--- config.mk ---
export PLATFORM = ihp-sg13g2
export DESIGN_NAME = fpu_issue_sched
export DESIGN_NICKNAME = d
export VERILOG_FILES = /design/src/rtl/fpu_sched_pkg.sv /design/src/rtl/fpu_tag_pipe.sv /design/src/rtl/fpu_issue_sched.sv
export SDC_FILE = /design/constraint.sdc
export NUM_CORES = 1
export LEC_CHECK = 0
export BUFFER_PORTS_ARGS = -buffer_cell sg13g2_buf_1
export CAP_MARGIN = 20
export CORE_MARGIN = 18
export CORE_UTILIZATION = 34
export DETAILED_ROUTE_END_ITERATION = 6
export PLACE_DENSITY = 0.76
export SYNTH_ARGS = -nofsm -noshare
export SYNTH_HDL_FRONTEND = slang
export SYNTH_HIERARCHICAL = 1
export SYNTH_SLANG_ARGS = --single-unit
--- constraint.sdc ---
create_clock -name clk_i -period 0.9 [get_ports clk_i]
set_input_delay 0.18 -clock clk_i [delete_from_list [all_inputs] [get_ports clk_i]]
set_output_delay 0.18 -clock clk_i [all_outputs]
set_load 0.03 [all_outputs]
--- src/rtl/fpu_sched_pkg.sv ---
// Shared types and default constants for the FPU issue scheduler.
//
// Contents:
//   DEF_LATENCY / DEF_OP_W / DEF_DATA_W : default parameter values
//   REQ_ID_W     : storage width of a requester ID (up to 16 requesters)
//   req_id_t     : requester ID as carried through the tag pipe
//   tag_entry_t  : one ID-pipe entry {valid, id}
//   rr_index()   : candidate index for round-robin search
package fpu_sched_pkg;

    localparam int DEF_LATENCY = 4;
    localparam int DEF_OP_W    = 3;
    localparam int DEF_DATA_W  = 32;

    // IDs are stored at a fixed width so the entry struct does not depend
    // on N_REQ; the top only uses the low clog2(N_REQ) bits.
    localparam int REQ_ID_W = 4;

    typedef logic [REQ_ID_W-1:0] req_id_t;

    typedef struct packed {
        logic    valid;
        req_id_t id;
    } tag_entry_t;

    // k-th candidate when searching upward from the requester after 'last'.
    function automatic int rr_index(input int last, input int k, input int n);
        return (last + 1 + k) % n;
    endfunction

endpackage

--- src/rtl/fpu_tag_pipe.sv ---
// Enable-gated shift pipe carrying {valid, id} tags alongside the FPU pipeline.
//
// Parameters: WIDTH (entry width), STAGES (depth, >= 1)
// Ports:
//   clk_i  : clock
//   clear  : synchronous clear of every stage (wins over enable)
//   enable : advance all stages by one; when low all stages hold
//   din    : entry shifted into stage 0
//   dout   : last stage
module fpu_tag_pipe #(
    parameter int WIDTH  = 1,
    parameter int STAGES = 1
) (
    input  logic             clk_i,
    input  logic             clear,
    input  logic             enable,
    input  logic [WIDTH-1:0] din,
    output logic [WIDTH-1:0] dout
);

    logic [WIDTH-1:0] stage_q [STAGES];

    generate
        for (genvar gi = 0; gi < STAGES; gi++) begin : g_stage
            logic [WIDTH-1:0] stage_reg;
            logic [WIDTH-1:0] stage_next;

            if (gi == 0) begin : g_first
                assign stage_next = din;
            end else begin : g_rest
                assign stage_next = stage_q[gi-1];
            end

            always_ff @(posedge clk_i) begin
                if (clear) begin
                    stage_reg <= '0;
                end else if (enable) begin
                    stage_reg <= stage_next;
                end
            end

            assign stage_q[gi] = stage_reg;
        end
    endgenerate

    assign dout = stage_q[STAGES-1];

endmodule

--- src/rtl/fpu_issue_sched.sv ---
// Round-robin issue scheduler for a shared, fully pipelined FPU.
// Grants at most one requester per enabled cycle, tracks the owner of each
// operation in a tag pipe matching the FPU depth, and returns the FPU result
// tagged with its owner. A stalled response freezes FPU and tag pipe together.
//
// Optional feature: define FPU_SCHED_FLUSH_EN to add flush_i, which drops all
// in-flight operations (round-robin pointer kept).
//
// Ports:
//   clk_i, rst_i                    : clock, synchronous active-high reset
//   req_valid_i / req_ready_o       : per-requester handshake (ready one-hot or 0)
//   req_op_i / req_a_i / req_b_i    : per-requester opcode and operands
//   fpu_en_o                        : pipeline advance enable
//   fpu_valid_o, fpu_op_o, fpu_a_o, fpu_b_o : granted operation to the FPU
//   fpu_res_i                       : FPU last-stage result
//   rsp_valid_o, rsp_id_o, rsp_data_o, rsp_ready_i : response channel
//   inflight_o                      : accepted, not yet retired operations
//   flush_i (FPU_SCHED_FLUSH_EN)    : drop all in-flight operations
module fpu_issue_sched
    import fpu_sched_pkg::*;
#(
    parameter int N_REQ   = 2,
    parameter int LATENCY = DEF_LATENCY,
    parameter int OP_W    = DEF_OP_W,
    parameter int DATA_W  = DEF_DATA_W,
    localparam int ID_W   = $clog2(N_REQ),
    localparam int IF_W   = $clog2(LATENCY + 1)
) (
    input  logic                          clk_i,
    input  logic                          rst_i,
`ifdef FPU_SCHED_FLUSH_EN
    input  logic                          flush_i,
`endif
    input  logic [N_REQ-1:0]              req_valid_i,
    output logic [N_REQ-1:0]              req_ready_o,
    input  logic [N_REQ-1:0][OP_W-1:0]    req_op_i,
    input  logic [N_REQ-1:0][DATA_W-1:0]  req_a_i,
    input  logic [N_REQ-1:0][DATA_W-1:0]  req_b_i,
    output logic                          fpu_en_o,
    output logic                          fpu_valid_o,
    output logic [OP_W-1:0]               fpu_op_o,
    output logic [DATA_W-1:0]             fpu_a_o,
    output logic [DATA_W-1:0]             fpu_b_o,
    input  logic [DATA_W-1:0]             fpu_res_i,
    output logic                          rsp_valid_o,
    output logic [ID_W-1:0]               rsp_id_o,
    output logic [DATA_W-1:0]             rsp_data_o,
    input  logic                          rsp_ready_i,
    output logic [IF_W-1:0]               inflight_o
);

    logic [ID_W-1:0] rr_ptr_reg;     // last granted requester
    logic [ID_W-1:0] cand;
    logic [ID_W-1:0] grant_id;
    logic            grant_found;
    logic            grant_allow;
    logic            accept;
    logic            handshake;
    logic            pipe_clr;
    logic [IF_W-1:0] inflight_reg;
    tag_entry_t      tag_in;
    tag_entry_t      tag_out;
    logic            unused_id_bits;

    // Response side: a pending response that is not taken freezes everything.
    assign rsp_valid_o = tag_out.valid;
    assign rsp_id_o    = tag_out.id[ID_W-1:0];
    assign rsp_data_o  = fpu_res_i;
    assign fpu_en_o    = !rsp_valid_o || rsp_ready_i;
    assign handshake   = rsp_valid_o && rsp_ready_i;

`ifdef FPU_SCHED_FLUSH_EN
    assign pipe_clr    = rst_i || flush_i;
    assign grant_allow = fpu_en_o && !rst_i && !flush_i;
`else
    assign pipe_clr    = rst_i;
    assign grant_allow = fpu_en_o && !rst_i;
`endif

    // Round-robin search starting just above the last granted requester.
    always_comb begin
        grant_found = 1'b0;
        grant_id    = '0;
        cand        = '0;
        for (int k = 0; k < N_REQ; k++) begin
            cand = ID_W'(rr_index(int'(rr_ptr_reg), k, N_REQ));
            if (!grant_found && req_valid_i[cand]) begin
                grant_found = 1'b1;
                grant_id    = cand;
            end
        end
    end

    assign accept = grant_allow && grant_found;

    always_comb begin
        req_ready_o = '0;
        if (accept) begin
            req_ready_o[grant_id] = 1'b1;
        end
    end

    assign fpu_valid_o = accept;
    assign fpu_op_o    = req_op_i[grant_id];
    assign fpu_a_o     = req_a_i[grant_id];
    assign fpu_b_o     = req_b_i[grant_id];

    assign tag_in = '{valid: accept, id: req_id_t'(grant_id)};

    fpu_tag_pipe #(
        .WIDTH  ($bits(tag_entry_t)),
        .STAGES (LATENCY)
    ) u_tag_pipe (
        .clk_i  (clk_i),
        .clear  (pipe_clr),
        .enable (fpu_en_o),
        .din    (tag_in),
        .dout   (tag_out)
    );

    // Upper ID storage bits are always zero for this N_REQ.
    assign unused_id_bits = ^tag_out.id;

    // Reset points at the highest index so requester 0 wins next.
    always_ff @(posedge clk_i) begin
        if (rst_i) begin
            rr_ptr_reg <= ID_W'(N_REQ - 1);
        end else if (accept) begin
            rr_ptr_reg <= grant_id;
        end
    end

    always_ff @(posedge clk_i) begin
        if (pipe_clr) begin
            inflight_reg <= '0;
        end else if (accept && !handshake) begin
            inflight_reg <= inflight_reg + IF_W'(1);
        end else if (!accept && handshake) begin
            inflight_reg <= inflight_reg - IF_W'(1);
        end
    end

    assign inflight_o = inflight_reg;

endmodule

==> out/summary.txt, run 1 <==
RSZ-0062 raised after global routing: true
Worst EP required: 720 ps
Fin worst setup slack: -282 ps
Crit Path Class: reg -> out
Worst vdd ir: 0.00484 V
Initial antenna violation count: 0
LEAKAGE: 253 nW
Largest net degree at the start of global routing: 9
Row count: 24
Fillers: 408
Pre-CTS setup slack: -248 ps
Drt pass-1 iters: 4
Worst relative slew slack: 0.906
Clk sinks: 12
Core area: 0.00836 mm2
Commonest non-fill, non-tap cell in the layout: buf_1
Area growth syn-to-layout: 78.3%
Ys Warns: 4
TritonCTS clock tree: built
CTS Buf Count: 3
Setup TNS: -16870 ps
Hold_buf cts: 0
Global-route usage over all layers: 0.102
Antenna diode count: 0
Number of global-route vias before repair: 2118
Max Clock Freq: 846 MHz
CP startpoint kind: flip-flop
Mean Syn Cell Area: 16.6 um2
Global route overflow: 0
DR DRC count: 0
Commonest cells after routing, fill and taps aside: buf_1, mux2_1, buf_4, buf_2, buf_8
Post-Route WL: 13600 um
CP max FO: 8
Tapcell Cnt: 0
Full die area: 0.0166 mm2
Final setup vio count: 74
Vias per inst: 5.17
Fin crit share: 1.31
Die Wd: 129 um
IO buf count: 214
Least-Margin Pin Slew: 237 ps
Max reg flops: 6
Max Buffers Root-to-Sink: 2
Clock Latency Late Sink: 170 ps
Non-filler cells, final: 402
Routed len/inst: 33.7 um
Worst setup EP type: primary output
MaxCap Viol Count: 0
GPL Wtd Cong: 0.541
Die Y: 129 um
Fin nets: 574
Final Hold Fails: 0
Placed insts: 391
Final Max Slew Viols: 0
Final critical-path required period: 1180 ps
DPL Wire Length: 11000 um
Status: finished with violations
Skew final: 0.278 ps
Power Density: 434 mW/mm2
Hold WC Path Type: in -> reg
ANT nets after route: 0
Failing checks: setup timing
Tot Pwr: 2.26 mW
Starting Density: 0.350
Fraction of layout instances using a drive strength above 1: 0.326
CP arrival: 1000 ps
Cell count after synthesis: 176
Io pins: 279
Clock root cell: buf_4
Max-fanout violation count: 0
Clock transition at path regs: 50 ps
Vias: 2078
H-tree depth: 1
Area of the mapped netlist: 0.00293 mm2
First-pass GRT wire length: 17900 um
DRT iter0 DRCs: 133
[power breakdown]
group          switching (mW)  internal, mW
clock network           0.123         0.135
logic                   0.586         0.657
registers              0.0128         0.749
[metal layers]
metal | up-vias | track usage | wire length, um
Metal1 | 1018 | - | -
Metal2 | 1006 | 0.238 | 6460
Metal3 | 50 | 0.173 | 6740
Metal4 | 4 | 0.00465 | 345
Metal5 | - | 0 | 17
[worst max-delay path, stage by stage, from the launching register on]
cell and delay [ps]:
dfrbpq_2 200, a21oi_2 90, buf_8 110, buf_4 130
mux2_1 180, buf_2 120
[worst paths after layout]
path                                            from                            endpoint  slack, ps  depth (start not counted)
setup / recovery                          rr_ptr_reg                         fpu_a_o[27]       -280                          5
setup reg to reg                  u_tag_pipe/dout[4]                       inflight_o[1]        -80                          7
hold reg to reg   u_tag_pipe/g_stage[1].stage_reg[4]  u_tag_pipe/g_stage[2].stage_reg[4]        310                          2
hold / removal                                 rst_i                       inflight_o[0]        300                          3
[metrics by stage]
stage / utilization / instance area [um2] / hold slack (ps)
finish: 0.624 / 5220 / 298
global route: 0.624 / 5220 / 325
CTS: 0.606 / 5070 / 304
detailed placement: 0.534 / 4460 / 300
global placement: 0.534 / 4460 / 288
floorplan: - / 3010 / 236
[area by class of cell]
| class | instances | area [um2] | area share |
|---|---|---|---|
| timing repair buffer | 258 | 2700 | 0.518 |
| clock buffer | 4 | 50.8 | 0.00973 |
| inverter | 4 | 29.0 | 0.00556 |
| sequential | 12 | 591 | 0.113 |
| tie | 12 | 87.1 | 0.0167 |
| multi-input combinational | 112 | 1760 | 0.337 |
[timing repair]
action | CTS | global route
gates resized for setup | 140 | 19
setup endpoints to repair | 71 | 78
setup buffers | 2 | 6
pin swaps | 1 | 3
Note: power is estimated with default switching activity, not from simulation.
==> run 2: changes to the inputs <==
--- a/config.mk
+++ b/config.mk
@@ -11,6 +11,7 @@
 export CORE_UTILIZATION = 34
 export DETAILED_ROUTE_END_ITERATION = 6
 export PLACE_DENSITY = 0.76
+export SETUP_SLACK_MARGIN = 0.3
 export SYNTH_ARGS = -nofsm -noshare
 export SYNTH_HDL_FRONTEND = slang
 export SYNTH_HIERARCHICAL = 1
==> out/summary.txt, run 2 (synthesis results as in run 1) <==
Status: finished with violations (unchanged)
Failing checks: setup timing (unchanged)
Hold WC Path Type: reg -> reg (was in -> reg)
Antenna diode count: 0 (unchanged)
Drt pass-1 iters: 4 (unchanged)
LEAKAGE: 213 nW (was 253 nW)
Final setup vio count: 84 (was 74)
Commonest cells after routing, fill and taps aside: buf_1, buf_8, mux2_2, buf_4 (was buf_1, mux2_1, buf_4, buf_2, buf_8)
Skew final: 0.364 ps (was 0.278 ps)
Hold-critical path endpoint: u_tag_pipe/g_stage[2].stage_reg[4] (was inflight_o[0])
Full die area: 0.0166 mm2 (unchanged)
Max reg flops: 6 (unchanged)
Worst setup EP type: primary output (unchanged)
DRT iter0 DRCs: 210 (was 133)
Global route overflow: 0 (unchanged)
Max Clock Freq: 806 MHz (was 846 MHz)
Worst vdd ir: 0.00684 V (was 0.00484 V)
Critical path's largest stage delay: 190 ps (was 200 ps)
Row count: 24 (unchanged)
Initial antenna violation count: 0 (unchanged)
Vias per inst: 5.45 (was 5.17)
Starting Density: 0.350 (unchanged)
Area growth syn-to-layout: 129% (was 78.3%)
Number of global-route vias before repair: 2349 (was 2118)
MaxCap Viol Count: 0 (unchanged)
Max-fanout violation count: 0 (unchanged)
DPL Wire Length: 11600 um (was 11000 um)
Vias: 2317 (was 2078)
H-tree depth: 1 (unchanged)
Hold Slack: 313 ps (was 298 ps)
Post-Route WL: 17100 um (was 13600 um)
Clock transition at path regs: 50 ps (about the same)
Routed len/inst: 40.3 um (was 33.7 um)
CP startpoint kind: flip-flop (unchanged)
Global-route usage over all layers: 0.124 (was 0.102)
FF-to-FF Start: u_tag_pipe/dout[4] (unchanged)
Worst r2r path cells: 9 (was 7)
Core area: 0.00836 mm2 (unchanged)
Fin nets: 598 (was 574)
DR DRC count: 0 (unchanged)
Setup TNS: -22190 ps (was -16870 ps)
FF-to-FF End: u_tag_pipe/g_stage[1].stage_reg[4] (was inflight_o[1])
Final Max Slew Viols: 0 (unchanged)
ANT nets after route: 0 (unchanged)
Tapcell Cnt: 0 (unchanged)
Clock Latency Late Sink: 170 ps (about the same)
Hold Crit Depth: 2 (was 3)
Fillers: 284 (was 408)
Fraction of layout instances using a drive strength above 1: 0.513 (was 0.326)
Clk sinks: 12 (unchanged)
CP arrival: 1060 ps (was 1000 ps)
Crit Path Class: reg -> out (unchanged)
Fin crit share: 1.38 (was 1.31)
GPL Wtd Cong: 0.586 (was 0.541)
Least-Margin Pin Slew: 156 ps (was 237 ps)
Final critical-path required period: 1240 ps (was 1180 ps)
First-pass GRT wire length: 21200 um (was 17900 um)
Die Wd: 129 um (unchanged)
IO buf count: 214 (unchanged)
Worst relative slew slack: 0.938 (was 0.906)
Power Density: 411 mW/mm2 (was 434 mW/mm2)
Most Frequent Cell on Critical Path: buf_8
Hold Crit Start: u_tag_pipe/g_stage[2].stage_reg[4] (was rst_i)
Final Hold Fails: 0 (unchanged)
Worst-path cell chain: a21oi_2 -> buf_8 -> buf_8 -> buf_16 -> mux2_2 -> buf_8 (was a21oi_2 -> buf_8 -> buf_4 -> mux2_1 -> buf_2)
Largest net degree at the start of global routing: 9 (unchanged)
TritonCTS clock tree: built (unchanged)
Worst EP required: 720 ps (about the same)
RSZ-0062 raised after global routing: true (unchanged)
Post-Route Utilization: 0.803 (was 0.624)
Crit path max-delay family: buffers and inverters (unchanged)
Commonest non-fill, non-tap cell in the layout: buf_1 (unchanged)
Number of buffers and inverters on the critical path: 4 (was 3)
Hold_buf cts: 0 (unchanged)
Max Buffers Root-to-Sink: 2 (unchanged)
Fin worst setup slack: -341 ps (was -282 ps)
Io pins: 279 (unchanged)
Flop-to-flop setup slack: -120 ps (was -80 ps)
CP max FO: 7 (was 8)
CP max stage cell: dfrbpq_2 (unchanged)
Die Y: 129 um (unchanged)
Clock root cell: buf_4 (unchanged)
CTS Buf Count: 3 (unchanged)
run 2: worst max path at each step:
stage	from	endpoint	slack (ps)	cells past startpoint
6_report	rr_ptr_reg	fpu_b_o[10]	-340	6
5_1_grt	rr_ptr_reg	fpu_b_o[10]	-400	6
4_1_cts	rr_ptr_reg	fpu_a_o[9]	-340	6
3_5_place_dp	req_valid_i[1]	fpu_b_o[19]	-330	7
3_3_place_gp	req_valid_i[1]	fpu_b_o[23]	-310	7
2_1_floorplan	u_tag_pipe/dout[4]	rr_ptr_reg	-140	4
run 2: stage by stage:
stage | cells | instance area (um2) | total power, mW | setup WS, ps
4_1_cts | 416 | 6110 | 2.53 | -337
3_3_place_gp | 392 | 4500 | 1.77 | -308
3_5_place_dp | 392 | 4500 | 1.79 | -333
5_1_grt | 425 | 6710 | 2.85 | -401
2_1_floorplan | 186 | 3260 | 1.59 | -138
6_report | 425 | 6710 | 2.76 | -341
run 2: area by class of cell:
| class | instances | area (um2) | share of cell area |
|---|---|---|---|
| inverters | 4 | 39.9 | 0.00595 |
| repair buffers | 282 | 4080 | 0.608 |
| tie cells | 12 | 87.1 | 0.0130 |
| multi-input cells | 112 | 1870 | 0.278 |
| flip-flops and latches | 12 | 595 | 0.0887 |
| clock buffers | 3 | 43.5 | 0.00649 |
run 2: report_power, final:
group | switching (mW) | internal [mW]
clock network | 0.118 | 0.123
logic | 0.701 | 1.05
registers | 0.0156 | 0.751
total | 0.835 | 1.92
run 2: routing by layer:
layer   vias to the layer above  wire length (um)  GRT usage
Metal1                     1069                 -          -
Metal5                        -                 0          0
Metal4                        0               859     0.0139
Metal2                     1154              9030      0.308
Metal3                       94              7230      0.188
run 2: repair_timing:
item / CTS / global route
setup buffers: 21 / 9
pin swaps: 8 / 7
cloned: 0 / 0
setup endpoints to repair: 88 / 88
endpoints found under the hold margin: 0 / 0
gates resized for setup: 252 / 45
run 2: tightest hold or removal path, cell delays in order, from the launching register on:
cell	delay, ps
dfrbpq_1	180
nand2b_1	50
a21oi_2	50
==> run 3: changes to the inputs <==
--- a/config.mk
+++ b/config.mk
@@ -8,9 +8,9 @@
 export BUFFER_PORTS_ARGS = -buffer_cell sg13g2_buf_1
 export CAP_MARGIN = 20
 export CORE_MARGIN = 18
-export CORE_UTILIZATION = 34
+export CORE_UTILIZATION = 38
 export DETAILED_ROUTE_END_ITERATION = 6
-export PLACE_DENSITY = 0.76
+export PLACE_DENSITY = 0.81
 export SETUP_SLACK_MARGIN = 0.3
 export SYNTH_ARGS = -nofsm -noshare
 export SYNTH_HDL_FRONTEND = slang
==> constraint.sdc (replaced) <==
create_clock -name clk_i -period 1.2 [get_ports clk_i]
set_input_delay 0.24 -clock clk_i [delete_from_list [all_inputs] [get_ports clk_i]]
set_output_delay 0.24 -clock clk_i [all_outputs]
set_load 0.03 [all_outputs]
==> out/summary.txt, run 3 (synthesis results as in run 1) <==
Max-fanout violation count: 0 (unchanged)
Fin crit share: 1.08
Flop-to-flop setup slack: 240 ps (was -120 ps)
Commonest non-fill, non-tap cell in the layout: buf_1 (unchanged)
Failing checks: setup timing (unchanged)
Worst-path cell chain: a21oi_2 -> buf_8 -> buf_16 -> buf_16 -> mux2_2 -> buf_4 (was a21oi_2 -> buf_8 -> buf_8 -> buf_16 -> mux2_2 -> buf_8)
Pre-CTS setup slack: -182 ps (was -333 ps)
DRT iter0 DRCs: 176 (was 210)
CTS Buf Count: 3 (unchanged)
Hold-critical path endpoint: u_tag_pipe/g_stage[2].stage_reg[0] (was u_tag_pipe/g_stage[2].stage_reg[4])
Vias: 2348 (was 2317)
Die Wd: 124 um (was 129 um)
Power Density: 322 mW/mm2 (was 411 mW/mm2)
Hold Crit Start: u_tag_pipe/g_stage[2].stage_reg[0] (was u_tag_pipe/g_stage[2].stage_reg[4])
Most Frequent Cell on Critical Path: buf_16 (was buf_8)
FF-to-FF Start: u_tag_pipe/dout[4] (unchanged)
Fin worst setup slack: -92.5 ps (was -341 ps)
Commonest cells after routing, fill and taps aside: buf_1, mux2_2, buf_8, buf_4, tiehi (was buf_1, buf_8, mux2_2, buf_4)
Drt pass-1 iters: 4 (unchanged)
Worst setup EP type: primary output (unchanged)
TritonCTS clock tree: built (unchanged)
Least-Margin Pin Slew: 191 ps (was 156 ps)
Tapcell Cnt: 0 (unchanged)
Core area: 0.00726 mm2 (was 0.00836 mm2)
Worst r2r path cells: 6 (was 9)
Clock transition at path regs: 50 ps (about the same)
Initial antenna violation count: 0 (unchanged)
DR DRC count: 0 (unchanged)
Antenna diode count: 0 (unchanged)
CP startpoint kind: flip-flop (unchanged)
First-pass GRT wire length: 20400 um (was 21200 um)
Worst relative slew slack: 0.924 (was 0.938)
CP max FO: 8 (was 7)
Final setup vio count: 49 (was 84)
Worst setup path startpoint: rr_ptr_reg (unchanged)
Worst vdd ir: 0.00387 V (was 0.00684 V)
Final critical-path required period: 1290 ps
GPL Wtd Cong: 0.693 (was 0.586)
Hold Crit Depth: 2 (unchanged)
Placed cell area: 0.00447 mm2 (was 0.00450 mm2)
Io pins: 279 (unchanged)
Hold Slack: 310 ps (was 313 ps)
Row count: 22 (was 24)
LEAKAGE: 163 nW (was 213 nW)
FF-to-FF End: inflight_o[2] (was u_tag_pipe/g_stage[1].stage_reg[4])
Max reg flops: 6 (unchanged)
CP arrival: 1050 ps (was 1060 ps)
Routed len/inst: 41.6 um (was 40.3 um)
Hold_buf cts: 0 (unchanged)
Max Buffers Root-to-Sink: 2 (unchanged)
Fin nets: 582 (was 598)
Max Clock Freq: 774 MHz
Final instance area: 0.00616 mm2 (was 0.00671 mm2)
Fillers: 221 (was 284)
ANT nets after route: 0 (unchanged)
CP max stage cell: mux2_2 (was dfrbpq_2)
Hold WC Path Type: reg -> reg (unchanged)
Die Y: 124 um (was 129 um)
Area growth syn-to-layout: 110% (was 129%)
Fraction of layout instances using a drive strength above 1: 0.476 (was 0.513)
Crit Path Class: reg -> out (unchanged)
Clock root cell: buf_4 (unchanged)
Vias per inst: 5.73 (was 5.45)
Final Hold Fails: 0 (unchanged)
Number of global-route vias before repair: 2135 (was 2349)
DPL Wire Length: 11000 um (was 11600 um)
Setup TNS: -2630 ps (was -22190 ps)
Global route overflow: 0 (unchanged)
Skew final: 2.46 ps (was 0.364 ps)
Post-Route WL: 17100 um (about the same)
MaxCap Viol Count: 0 (unchanged)
Clock Latency Late Sink: 170 ps (about the same)
Largest net degree at the start of global routing: 9 (unchanged)
Critical path's largest stage delay: 200 ps (was 190 ps)
Starting Density: 0.403 (was 0.350)
Full die area: 0.0153 mm2 (was 0.0166 mm2)
Clk sinks: 12 (unchanged)
IO buf count: 214 (unchanged)
Final Max Slew Viols: 0 (unchanged)
H-tree depth: 1 (unchanged)
RSZ-0062 raised after global routing: true (unchanged)
Status: finished with violations (unchanged)
Worst EP required: 960 ps (was 720 ps)
Global-route usage over all layers: 0.126 (was 0.124)
## run 3: changes by cell type in the layout (fill, tap and decap cells not counted), sizes merged
cell | previous run | this run
buf | 285 | 270
## run 3: worst max-delay path by stage
stage | to | depth (start not counted)
after global routing | fpu_b_o[18] | 6
after CTS | fpu_a_o[25] | 5
after detailed placement | fpu_a_o[25] | 7
final | fpu_b_o[18] | 6
after floorplan | req_ready_o[0] | 3
after global placement | fpu_a_o[25] | 7
## run 3: stage by stage
| stage | instances | utilization | total power, mW |
|---|---|---|---|
| 6_report | 410 | 0.848 | 1.99 |
| 5_1_grt | 410 | 0.848 | 2.05 |
| 4_1_cts | 395 | 0.753 | 1.79 |
| 3_5_place_dp | 380 | 0.615 | 1.35 |
| 3_3_place_gp | 380 | 0.615 | 1.33 |
| 2_1_floorplan | 186 | - | 1.19 |
## run 3: per-layer routing
layer | track usage | wire length [um] | vias to the layer above
Metal5 | 0 | 0 | -
Metal2 | 0.313 | 8290 | 1170
Metal4 | 0.0213 | 1390 | 0
Metal3 | 0.187 | 7390 | 143
Metal1 | - | - | 1035
## run 3: power by group
group / internal [mW] / switching, mW
sequential: 0.561 / 0.00873
clock: 0.101 / 0.0861
combinational: 0.715 / 0.514
## run 3: what timing repair did
action / CTS / global route
gates resized for setup: 174 / 74
pin swaps: 3 / 8
setup buffers: 11 / 15
setup endpoints to repair: 79 / 82
hold endpoints to repair: 0 / 0
## run 3: layout make-up
cell class                      instances  area [um2]  share of cell area
Sequential cell                        12         590              0.0957
Multi-Input combinational cell        112        1860               0.302
Tie cell                               12        87.1              0.0141
Clock buffer                            4        50.8             0.00824
Inverter                                4        39.9             0.00648
Timing Repair Buffer                  266        3540               0.574
## run 3: worst max-delay path, delay by kind of cell (launching register included)
family,cells,cell delay [ps]
DFF,1,190
AOI/OAI and AO/OA,1,100
muxes,1,200
buffers and inverters,4,390
